[src/rtl/clk_cl_hdr_pkg.sv]
// rtl/clk_cl_hdr_pkg.sv - shared types and width helpers for the multi-cluster clock/reset header
package clk_cl_hdr_pkg;

    typedef enum logic [1:0] {
        IDLE    = 2'd0,
        PRECLK  = 2'd1,
        RELEASE = 2'd2,
        RUN     = 2'd3
    } state_e;

    localparam int STATE_W = 2;

    function automatic int cnt_width(input int cken_pre, input int stagger);
        int m;
        m = (cken_pre > stagger) ? cken_pre : stagger;
        return (m > 1) ? $clog2(m) : 1;
    endfunction

    function automatic int idx_width(input int num_cl);
        return (num_cl > 1) ? $clog2(num_cl) : 1;
    endfunction

    // Scan chain: synchroniser flops, then state, counter, index and the three output vectors.
    function automatic int chain_len(input int num_cl, input int sync_stages,
                                     input int cken_pre, input int stagger);
        return (2 + num_cl) * sync_stages + STATE_W + cnt_width(cken_pre, stagger)
               + idx_width(num_cl) + 3 * num_cl;
    endfunction

endpackage

[src/rtl/clk_cl_sync.sv]
// rtl/clk_cl_sync.sv - multi-flop input synchroniser with async clear and scan mux
module clk_cl_sync #(
    parameter int STAGES = 2
) (
    input  logic clk,
    input  logic rst,
    input  logic se,
    input  logic si,
    input  logic d,
    output logic q
);

    logic [STAGES-1:0] ff;

    always_ff @(posedge clk or posedge rst) begin
        if (rst) begin
            ff <= '0;
        end else begin
            ff <= {ff[STAGES-2:0], se ? si : d};
        end
    end

    assign q = ff[STAGES-1];

endmodule

[src/rtl/clk_cl_hdr_multi.sv]
// rtl/clk_cl_hdr_multi.sv - multi-cluster clock-enable/reset header with staggered reset release
module clk_cl_hdr_multi
    import clk_cl_hdr_pkg::*;
#(
    parameter int NUM_CL      = 4,
    parameter int SYNC_STAGES = 2,
    parameter int CKEN_PRE    = 4,
    parameter int STAGGER     = 2
) (
    input  logic              gclk,
    input  logic              arst,
    input  logic              grst_l,
    input  logic              gdbginit_l,
    input  logic [NUM_CL-1:0] cluster_cken,
    input  logic              force_cken,
    input  logic              se,
    input  logic              si,
    output logic              so,
    output logic [NUM_CL-1:0] rclk_en,
    output logic [NUM_CL-1:0] cluster_grst_l,
    output logic [NUM_CL-1:0] dbginit_l,
    output logic              seq_busy
);

    localparam int CW     = cnt_width(CKEN_PRE, STAGGER);
    localparam int IW     = idx_width(NUM_CL);
    localparam int NSYNC  = 2 + NUM_CL;
    localparam int TAIL_W = STATE_W + CW + IW + 3 * NUM_CL;
    localparam int R_LSB  = STATE_W + CW + IW;

    logic [NSYNC-1:0] sync_d;
    logic [NSYNC-1:0] sync_q;
    logic [NSYNC:0]   sync_si;

    assign sync_d     = {cluster_cken, gdbginit_l, grst_l};
    assign sync_si[0] = si;

    for (genvar g = 0; g < NSYNC; g++) begin : g_sync
        clk_cl_sync #(.STAGES(SYNC_STAGES)) u_sync (
            .clk (gclk),
            .rst (arst),
            .se  (se),
            .si  (sync_si[g]),
            .d   (sync_d[g]),
            .q   (sync_q[g])
        );
        assign sync_si[g+1] = sync_q[g];
    end

    logic              grst_s;
    logic              dbg_s;
    logic [NUM_CL-1:0] cken_s;

    assign grst_s = sync_q[0];
    assign dbg_s  = sync_q[1];
    assign cken_s = sync_q[NSYNC-1:2];

    // All sequencing flops live in one vector so scan shifts through them in chain order.
    logic [TAIL_W-1:0] tail_q;
    logic [TAIL_W-1:0] tail_d;
    state_e            state_q, state_d;
    logic [CW-1:0]     cnt_q, cnt_d;
    logic [IW-1:0]     idx_q, idx_d;
    logic [NUM_CL-1:0] rclk_q, rclk_d, grst_q, grst_d, dbg_q, dbg_d;
    logic              abort;

    assign state_q = state_e'(tail_q[STATE_W-1:0]);
    assign cnt_q   = tail_q[STATE_W +: CW];
    assign idx_q   = tail_q[STATE_W+CW +: IW];
    assign rclk_q  = tail_q[R_LSB +: NUM_CL];
    assign grst_q  = tail_q[R_LSB+NUM_CL +: NUM_CL];
    assign dbg_q   = tail_q[R_LSB+2*NUM_CL +: NUM_CL];

    assign abort = (state_q != IDLE) && !grst_s;

    always_comb begin
        state_d = state_q;
        cnt_d   = cnt_q;
        idx_d   = idx_q;
        rclk_d  = '1;
        grst_d  = grst_q;
        if (abort) begin
            state_d = IDLE;
            cnt_d   = '0;
            idx_d   = '0;
            grst_d  = '0;
        end else begin
            case (state_q)
                IDLE: begin
                    grst_d = '0;
                    if (grst_s) begin
                        state_d = PRECLK;
                        cnt_d   = '0;
                    end
                end
                PRECLK: begin
                    if (cnt_q == CW'(CKEN_PRE - 1)) begin
                        grst_d[0] = 1'b1;
                        cnt_d     = '0;
                        idx_d     = IW'(1);
                        state_d   = (NUM_CL == 1) ? RUN : RELEASE;
                    end else begin
                        cnt_d = cnt_q + 1'b1;
                    end
                end
                RELEASE: begin
                    if (cnt_q == CW'(STAGGER - 1)) begin
                        grst_d[idx_q] = 1'b1;
                        cnt_d         = '0;
                        idx_d         = idx_q + 1'b1;
                        if (idx_q == IW'(NUM_CL - 1)) begin
                            state_d = RUN;
                        end
                    end else begin
                        cnt_d = cnt_q + 1'b1;
                    end
                end
                RUN: begin
                    rclk_d = cken_s | {NUM_CL{force_cken}};
                end
                default: begin
                    state_d = IDLE;
                end
            endcase
        end
        // Debug-init follows the cluster's current reset, so it cannot lift before the cluster does.
        dbg_d  = abort ? '0 : ({NUM_CL{dbg_s}} & grst_q);
        tail_d = {dbg_d, grst_d, rclk_d, idx_d, cnt_d, state_d};
    end

    always_ff @(posedge gclk or posedge arst) begin
        if (arst) begin
            tail_q <= '0;
        end else if (se) begin
            tail_q <= {tail_q[TAIL_W-2:0], sync_si[NSYNC]};
        end else begin
            tail_q <= tail_d;
        end
    end

    assign so             = tail_q[TAIL_W-1];
    assign rclk_en        = rclk_q;
    assign cluster_grst_l = grst_q;
    assign dbginit_l      = dbg_q;
    assign seq_busy       = (state_q != RUN);

endmodule

[config.mk]
export PLATFORM = ihp-sg13g2
export DESIGN_NAME = clk_cl_hdr_multi
export DESIGN_NICKNAME = d
export VERILOG_FILES = /design/src/rtl/clk_cl_hdr_pkg.sv /design/src/rtl/clk_cl_sync.sv /design/src/rtl/clk_cl_hdr_multi.sv
export SDC_FILE = /design/constraint.sdc
export NUM_CORES = 1
export LEC_CHECK = 0
export BUFFER_PORTS_ARGS = -buffer_cell sg13g2_buf_2
export CORE_MARGIN = 24
export CORE_UTILIZATION = 56
export DETAILED_ROUTE_END_ITERATION = 12
export PLACE_DENSITY = 0.81
export SLEW_MARGIN = 20
export SYNTH_ARGS = -nofsm -noshare
export SYNTH_HDL_FRONTEND = slang
export SYNTH_SLANG_ARGS = --single-unit
[constraint.sdc]
create_clock -name gclk -period 1.27 [get_ports gclk]
set_input_delay 0.254 -clock gclk [delete_from_list [all_inputs] [get_ports gclk]]
set_output_delay 0.254 -clock gclk [all_outputs]
set_load 0.02 [all_outputs]
==> results summary, run 1 <==
The number of global-route vias before repair came to 1180. The post-detailed-route wirelength per cell came out at 23.4 um. The delay of the slowest critical-path stage is 260 ps. The finished layout holds 193 standard cells, fillers aside. After technology mapping, the gate count stands at 163. The data arrival time of the worst path is 820 ps.

The portion of the post-synthesis area used by sequential elements came out at 53.0%. The final layout net count is 204. Row generation in the floorplan step produced 17 rows. The worst-skew pair later-pin latency came out at 210 ps. The number of cells on the worst reg-to-reg path is 4. The synthesized netlist net count is 174.

The core region is 0.00450 mm2. Dividing the detail-routed via count by the number of cells gives 5.96. The switching fraction of total power came out at 19.7%. Measured along the x axis, the die boundary spans 118 um. Of all cell types, the one taking the most synthesized area is dfrbpq_1. The repair_antennas step left the layout with diodes totalling 0.

The fraction of layout instances using a drive strength above 1 is 20.7%. The reg-to-reg endpoint is tail_q[14]$_DFF_PP0_. The number of placed cells counting well taps is 182. Wire segments on Metal3 add up to 2130 um in the final route. The worst setup path is launched from a register. The vertical extent of the die came out at 118 um. The peak clock frequency supported by timing is 0.929 GHz. The remaining antenna violation count is 0. The worst hold path belongs to the class register to register.

TritonCTS built the clock tree. The number of placed I/O pins is 25. The total net switching power is 0.000436 W. In the detailed route, the total length drawn on Metal4 is 90 um. Summed over all cells, the static leakage comes to 110 nW.

The register-to-register path setup slack is 300 ps. The number of max-slew violations in the final report came out at 0. The slowest stage of the critical path belongs to the cell dfrbpq_1. The path with the worst hold slack has its endpoint at g_sync[1].u_sync.ff[1]$_DFF_PP0_.

The run finished with clean final reports. The clock tree buffer depth is 2. At the pin with the least slew margin, the transition time is 225 ps. The worst path meets setup with 194 ps of slack. The layout-stage area growth over the synthesis result is 9.35%. The number of distinct library cells after synthesis is 27. Across every metal layer, demand over resource in global routing totals 4.93%. The combinational power share came out at 13.7%. CTS placed an instance of buf_4 at the clock tree root. The final weighted congestion in routability-driven placement came out at 0.491. The pin count of the biggest net entering global routing came out at 9. The clock arrives with 6.41 ps of skew.

The post-detailed-routing wire length is 4520 um. The required time of the critical path is 1020 ps. The worst pin sits at a relative slew slack of 91.0%.

The internal portion of total power came out at 0.00177 W. The total DRC errors in the routed layout is 0. The number of warnings reported in the yosys synthesis log is 1. The total power density per cell area came out at 728 mW/mm2.

The share of total power dissipated in the clock network is 21.8%. The critical path is of the register to output pin type. The endpoint type of the worst setup path is an output pin. Setup violations remaining at the end of the flow were counted as 0. The total negative slack came out at 0 ps. The total number of clock tree sinks came out at 30.

Subtracting the final worst setup slack from the clock period gives 1080 ps. Once detailed placement completed, the half-perimeter wirelength came to 3490 um. Input and output buffers added on the ports amount to 24. The H-tree was split into 3 levels.

The synthesized area per cell is 17.0 um2. The register bit count reported by yosys is 30. The synthesized cell area is 0.00277 mm2. The number of setup buffers added after CTS is 0. Along the worst path, the maximum fanout reaches 8. Counting instances, the worst hold path has a depth of 0. The quantity of hold-fixing buffers added after cts came out at 0.

Setup repair after global routing left no endpoint under its margin. The number of max-fanout violations in the final report is 0. The via count came out at 1150. Sorting the synthesized cells by area gives the leading types as dfrbpq_1, mux2_1, o21ai_1.

The tool flagged a number of max-cap violations equal to 0. The initial antenna violation count came to 0. The proportion of netlist area held by the largest area contributor came out at 53.0%. The number of gates given a new drive strength after cts is 0.

The worst slack at placement came out at 257 ps. Walking the worst path, the cells encountered are buf_1 > nand2_1 > buf_2. The number of buffers created by CTS came out at 9. The startpoint identified for the worst register-to-register timing path is tail_q[1]$_DFFE_PP0P_.

Summed over all layers, the global routing overflow is 0. The first global-routing pass estimated 7500 um of wire. The iteration count of the initial detailed-routing pass is 4. The final-report hold violation count is 0.

The violation count after the first detailed-routing iteration is 81. The clock-pin slew reported for the worst setup and hold paths after clock tree synthesis is 40 ps. The die area came out at 0.0140 mm2.

IR analysis of the VDD net gives a maximum drop of 4400 uV. The part of the cycle the worst path needs came out at 84.7%. The design received a total of 0 well taps at floorplan.

The wire length the detailed router placed on Metal2 came out at 2290 um. The relative contribution of sequential cells to total power is 64.5%. The startpoint identified for the worst hold timing path is g_sync[1].u_sync.ff[0]$_DFF_PP0_.

The starting density of the core is 61.6%.
-- metrics by stage --
stage	power [W]	util, %	area [um2]	hold WS (ps)
2_1_floorplan	0.00169	-	2770	184
3_3_place_gp	0.00173	64.2	2890	185
5_1_grt	0.00231	67.4	3030	202
6_report	0.00221	67.4	3030	195
3_5_place_dp	0.00174	64.2	2890	186
4_1_cts	0.00222	67.4	3030	196
-- worst max-delay path by stage --
stage	start	endpoint	slack [ps]
2_1_floorplan	arst	g_sync[0].u_sync.ff[0]$_DFF_PP0_	290
3_3_place_gp	se	tail_q[14]$_DFF_PP0_	290
3_5_place_dp	se	tail_q[14]$_DFF_PP0_	260
4_1_cts	tail_q[1]$_DFFE_PP0P_	seq_busy	200
5_1_grt	tail_q[1]$_DFFE_PP0P_	seq_busy	110
6_report	tail_q[1]$_DFFE_PP0P_	seq_busy	190
-- cell type report --
class	instances	area [um2]
inverters	18	98.0
clock buffers	9	131
multi-input cells	94	971
clock inverters	2	10.9
repair buffers	40	354
flip-flops and latches	30	1470
fillers	217	1470
-- metal layers --
layer / GRT usage [%] / part of all wire [%] / up-vias
Metal1: - / - / 618
Metal3: 8.19 / 47 / 16
Metal2: 11.7 / 51 / 516
Metal4: 0.200 / 2.0 / 0
Metal5: 0 / 0 / -
-- state kept, by name, indices dropped and copies added (netlist names) --
name	flops
tail_q	18
g_sync.u_sync.ff	12
-- logic make-up (layout without fill, tap and decap cells) --
family,Yosys count,count (layout),synth area share [%]
AND/OR/NAND/NOR,50,50,16.9
buffers and inverters,39,69,12.0
AO/OA/AOI/OAI,36,36,12.8
flip-flops,30,30,53.0
multiplexers,8,8,5.23
-- power groups by stage --
stage	sequential (W)	clock, W	combinational, W
after floorplan	0.00142	0	0.000265
after global placement	0.00143	0	0.000295
after detailed placement	0.00144	0	0.000301
after CTS	0.00143	0.000490	0.000304
after global routing	0.00143	0.000538	0.000338
final	0.00142	0.000482	0.000303
-- worst max-delay path, delay by kind of cell, from the launching register on --
kind          cells  cell delay (ps)
simple gates      1               70
flops             1              260
buf+inv           2              290
-- synthesized netlist by cell type --
master	number
nor3_2	2
nor4_1	1
buf_16	1
nand2_1	10
or2_1	3
a21o_1	2
and2_1	1
or3_1	2
buf_2	3
a22oi_1	9
nor2b_2	1
nor3_1	4
inv_1	18
nand2_2	1
buf_1	14
nand3b_1	5
nor2_1	7
a21oi_1	8
a221oi_1	1
nand2b_1	8
buf_8	2
dfrbpq_1	30
nor2b_1	3
buf_4	1
mux2_1	8
o21ai_1	16
nand3_1	2
-- placed cells by master (no fill, tap or decap) --
master	count
nand2_2	1
or3_1	2
o21ai_1	16
or2_1	3
a21oi_1	8
mux2_1	8
a221oi_1	1
nand3_1	2
a21o_1	2
nand3b_1	5
inv_1	20
and2_1	1
nand2_1	10
nor3_2	2
buf_8	1
nand2b_1	8
buf_2	26
dfrbpq_1	30
nor2b_2	1
a22oi_1	9
buf_1	13
nor4_1	1
nor2_1	7
buf_4	9
nor3_1	4
nor2b_1	3
(Power assumes the default switching activity.)
==> run 2: changes to the inputs <==
CORE_UTILIZATION = 51   (was 56)
PLACE_DENSITY = 0.77   (was 0.81)
clock period = 0.85 ns   (was 1.27 ns; I/O delays follow)
==> results summary, run 2 (synthesis results as in run 1) <==
The total half-perimeter wirelength after legalization and detailed placement came out at 3850 um (+10%). The part of the cycle the worst path needs is 107%. The total number of clock tree sinks came out at 30 (unchanged).

The least setup slack across all paths after layout is -62.6 ps (-257 ps). The final-report hold violation count was 0 (unchanged). The worst-skew pair later-pin latency was 210 ps (about the same). The final weighted congestion in routability-driven placement is 0.477 (-2.8%).

The total DRC errors in the routed layout came out at 0 (unchanged). The die area was 0.0148 mm2 (+5.8%). The quantity of hold-fixing buffers added after cts came out at 0 (unchanged).

The all-layer global routing usage is 5.16% (+0.24 points). The critical path is of the register to register type. The number of flip-flops in the largest register is 18 (unchanged). The checks that failed: setup timing. The register with the highest flop count is tail_q. The critical path goes through buf_1 > mux2_1 > nand3b_1 > a221oi_1 > a21oi_1. The cell at the slowest stage of the critical path is dfrbpq_2.

The deepest level of the CTS H-tree came out at 3 (unchanged). The instance area at placement came out at 0.00298 mm2 (+3.2%). The initial antenna violation count came out at 0 (unchanged). The final worst hold slack is 145 ps (-49.6 ps).

Leaving out fill and tap cells, the most frequent cell in the layout is buf_2. The shortest clock period the worst path allows after layout came out at 913 ps. The violation count after the first detailed-routing iteration is 125 (+54%).

The global-route wire length before repair came out at 8190 um (+9.1%). The per-cell via count in the routed design came out at 6.05 (+1.5%). The pin count of the biggest net entering global routing came out at 9 (unchanged). The number of max-fanout violations in the final report came out at 0 (unchanged).

The placeable core area was 0.00500 mm2 (+11%). The number of placed I/O pins is 25 (unchanged). The post-layout instance area came to 0.00336 mm2 (+11%). The flow ran to the end, but the final reports show violations.

Setup repair after global routing could not meet its margin everywhere. The worst clock skew on the final layout came out at 3.28 ps (-3.13 ps). The vertical extent of the die came out at 122 um (+2.8%). The worst ir drop on vdd came out at 8290 uV (+88%). The number of max-slew violations in the final report came out at 0 (unchanged).

The TritonCTS clock tree is built. The number of buffers and inverters on the critical path came out at 1 (-1). The number of global-route vias before repair is 1303 (+10%).

The largest fanout on the critical path came out at 4 (-4). The transition time at the pin with the least slew margin is 215 ps (-9.62 ps). The fraction of layout instances using a drive strength above 1 came out at 30.8% (+10 points). The clock root buffer is buf_4. The die boundary width is 122 um (+2.8%).

The worst setup path is captured at a register. The starting density of the core came to 55.5% (-6.1 points). The total of endpoints with negative setup slack in the final report came to 10 (+10). The post-detailed-routing wire length came to 5370 um (+19%).

The aggregate global routing overflow came out at 0 (unchanged). The post-detailed-route wirelength per cell was 25.5 um (+8.8%). The data arrival time of the worst path is 1000 ps (+180 ps). The iteration count of the initial detailed-routing pass came out at 4 (unchanged). The total power density per cell area was 1030 mW/mm2 (+42%). The worst min-delay path class is input port to register.

The max-cap check violation count came out at 0 (unchanged). The worst-case headroom to the max-slew limit came out at 91.4% (+0.38 points). The final layout net count came to 222 (+8.8%). The largest registers in the layout are tail_q: 18 flops, g_sync.u_sync.ff: 12 flops. The layout-stage area growth over the synthesis result is 21.1%.

The required time of the critical path came to 940 ps (-80 ps). The total negative slack came to -305 ps (-305 ps). The number of buffers created by CTS came out at 9 (unchanged). The number of tapcells is 0 (unchanged). Derived from the worst setup path, the maximum achievable clock frequency is 1.10 GHz. The via count came to 1276 (+11%). The final core area utilization is 67.2% (-0.12 points). The clock-pin slew reported for the worst setup and hold paths after clock tree synthesis came out at 40 ps (about the same). The standard-cell row count is 18 (+1).

The delay of the slowest critical-path stage came out at 200 ps (-60 ps). STA classifies the critical path startpoint as a register. The remaining antenna violation count came out at 0 (unchanged). In the layout the commonest cells are buf_2, dfrbpq_1, buf_1. The number of antenna cells inserted came to 0 (unchanged).

The standby leakage power is 130 nW (+19%). The clock tree buffer depth came out at 2 (unchanged). Among cell families on the critical path, the largest total delay comes from compound AO/OA/AOI/OAI gates. The number of buffer cells added on primary ports is 24 (unchanged).
==> run 2: cell types whose count changed in the layout (fill, tap and decap cells not counted), sizes merged <==
cell | before | now
buf | 49 | 67
==> run 2: report_power, final <==
part | internal, W | switching [W]
sequential | 0.00206 | 0.0000880
clock | 0.000393 | 0.000315
combinational | 0.000313 | 0.000303
total | 0.00277 | 0.000705
==> run 2: final cells by class <==
type,instances,area (um2)
sequential,30,1480
clock buffer,9,131
multi-input combinational,94,1020
timing repair buffer,58,617
clock inverter,2,10.9
fill,223,1640
inverter,18,102
==> run 2: repair_timing <==
action                                  CTS  global route
endpoints found under the setup margin   12            18
pin swaps                                 9            13
gates resized for setup                  13            12
setup buffers                             8             2
==> run 2: worst paths after layout <==
| path | slack, ps | startpoint | endpoint | cells past startpoint |
|---|---|---|---|---|
| setup / recovery | -60 | tail_q[0]$_DFFE_PP0P_ | tail_q[4]$_DFFE_PP0P_ | 5 |
| hold / removal | 150 | si | g_sync[0].u_sync.ff[0]$_DFF_PP0_ | 2 |
| setup reg to reg | -60 | tail_q[0]$_DFFE_PP0P_ | tail_q[4]$_DFFE_PP0P_ | 5 |
| hold reg to reg | 190 | g_sync[4].u_sync.ff[0]$_DFF_PP0_ | g_sync[4].u_sync.ff[1]$_DFF_PP0_ | 0 |
| max in group asynchronous | 350 | arst | tail_q[10]$_DFFE_PP0P_ | 3 |
| min in group asynchronous | 220 | arst | g_sync[2].u_sync.ff[1]$_DFF_PP0_ | 2 |
==> run 2: layer usage <==
layer / GRT usage, % / wire, um
Metal3: 7.89 / 2370
Metal5: 0 / 0
Metal4: 0 / 213
Metal2: 13.4 / 2790
==> run 2: stage by stage <==
step / std cells / setup WS [ps] / power, W
3_5_place_dp: 190 / -62.5 / 0.00265
2_1_floorplan: 163 / 13.8 / 0.00252
3_3_place_gp: 190 / -11.3 / 0.00263
5_1_grt: 211 / -127 / 0.00361
4_1_cts: 209 / -17.2 / 0.00341
6_report: 211 / -62.6 / 0.00347
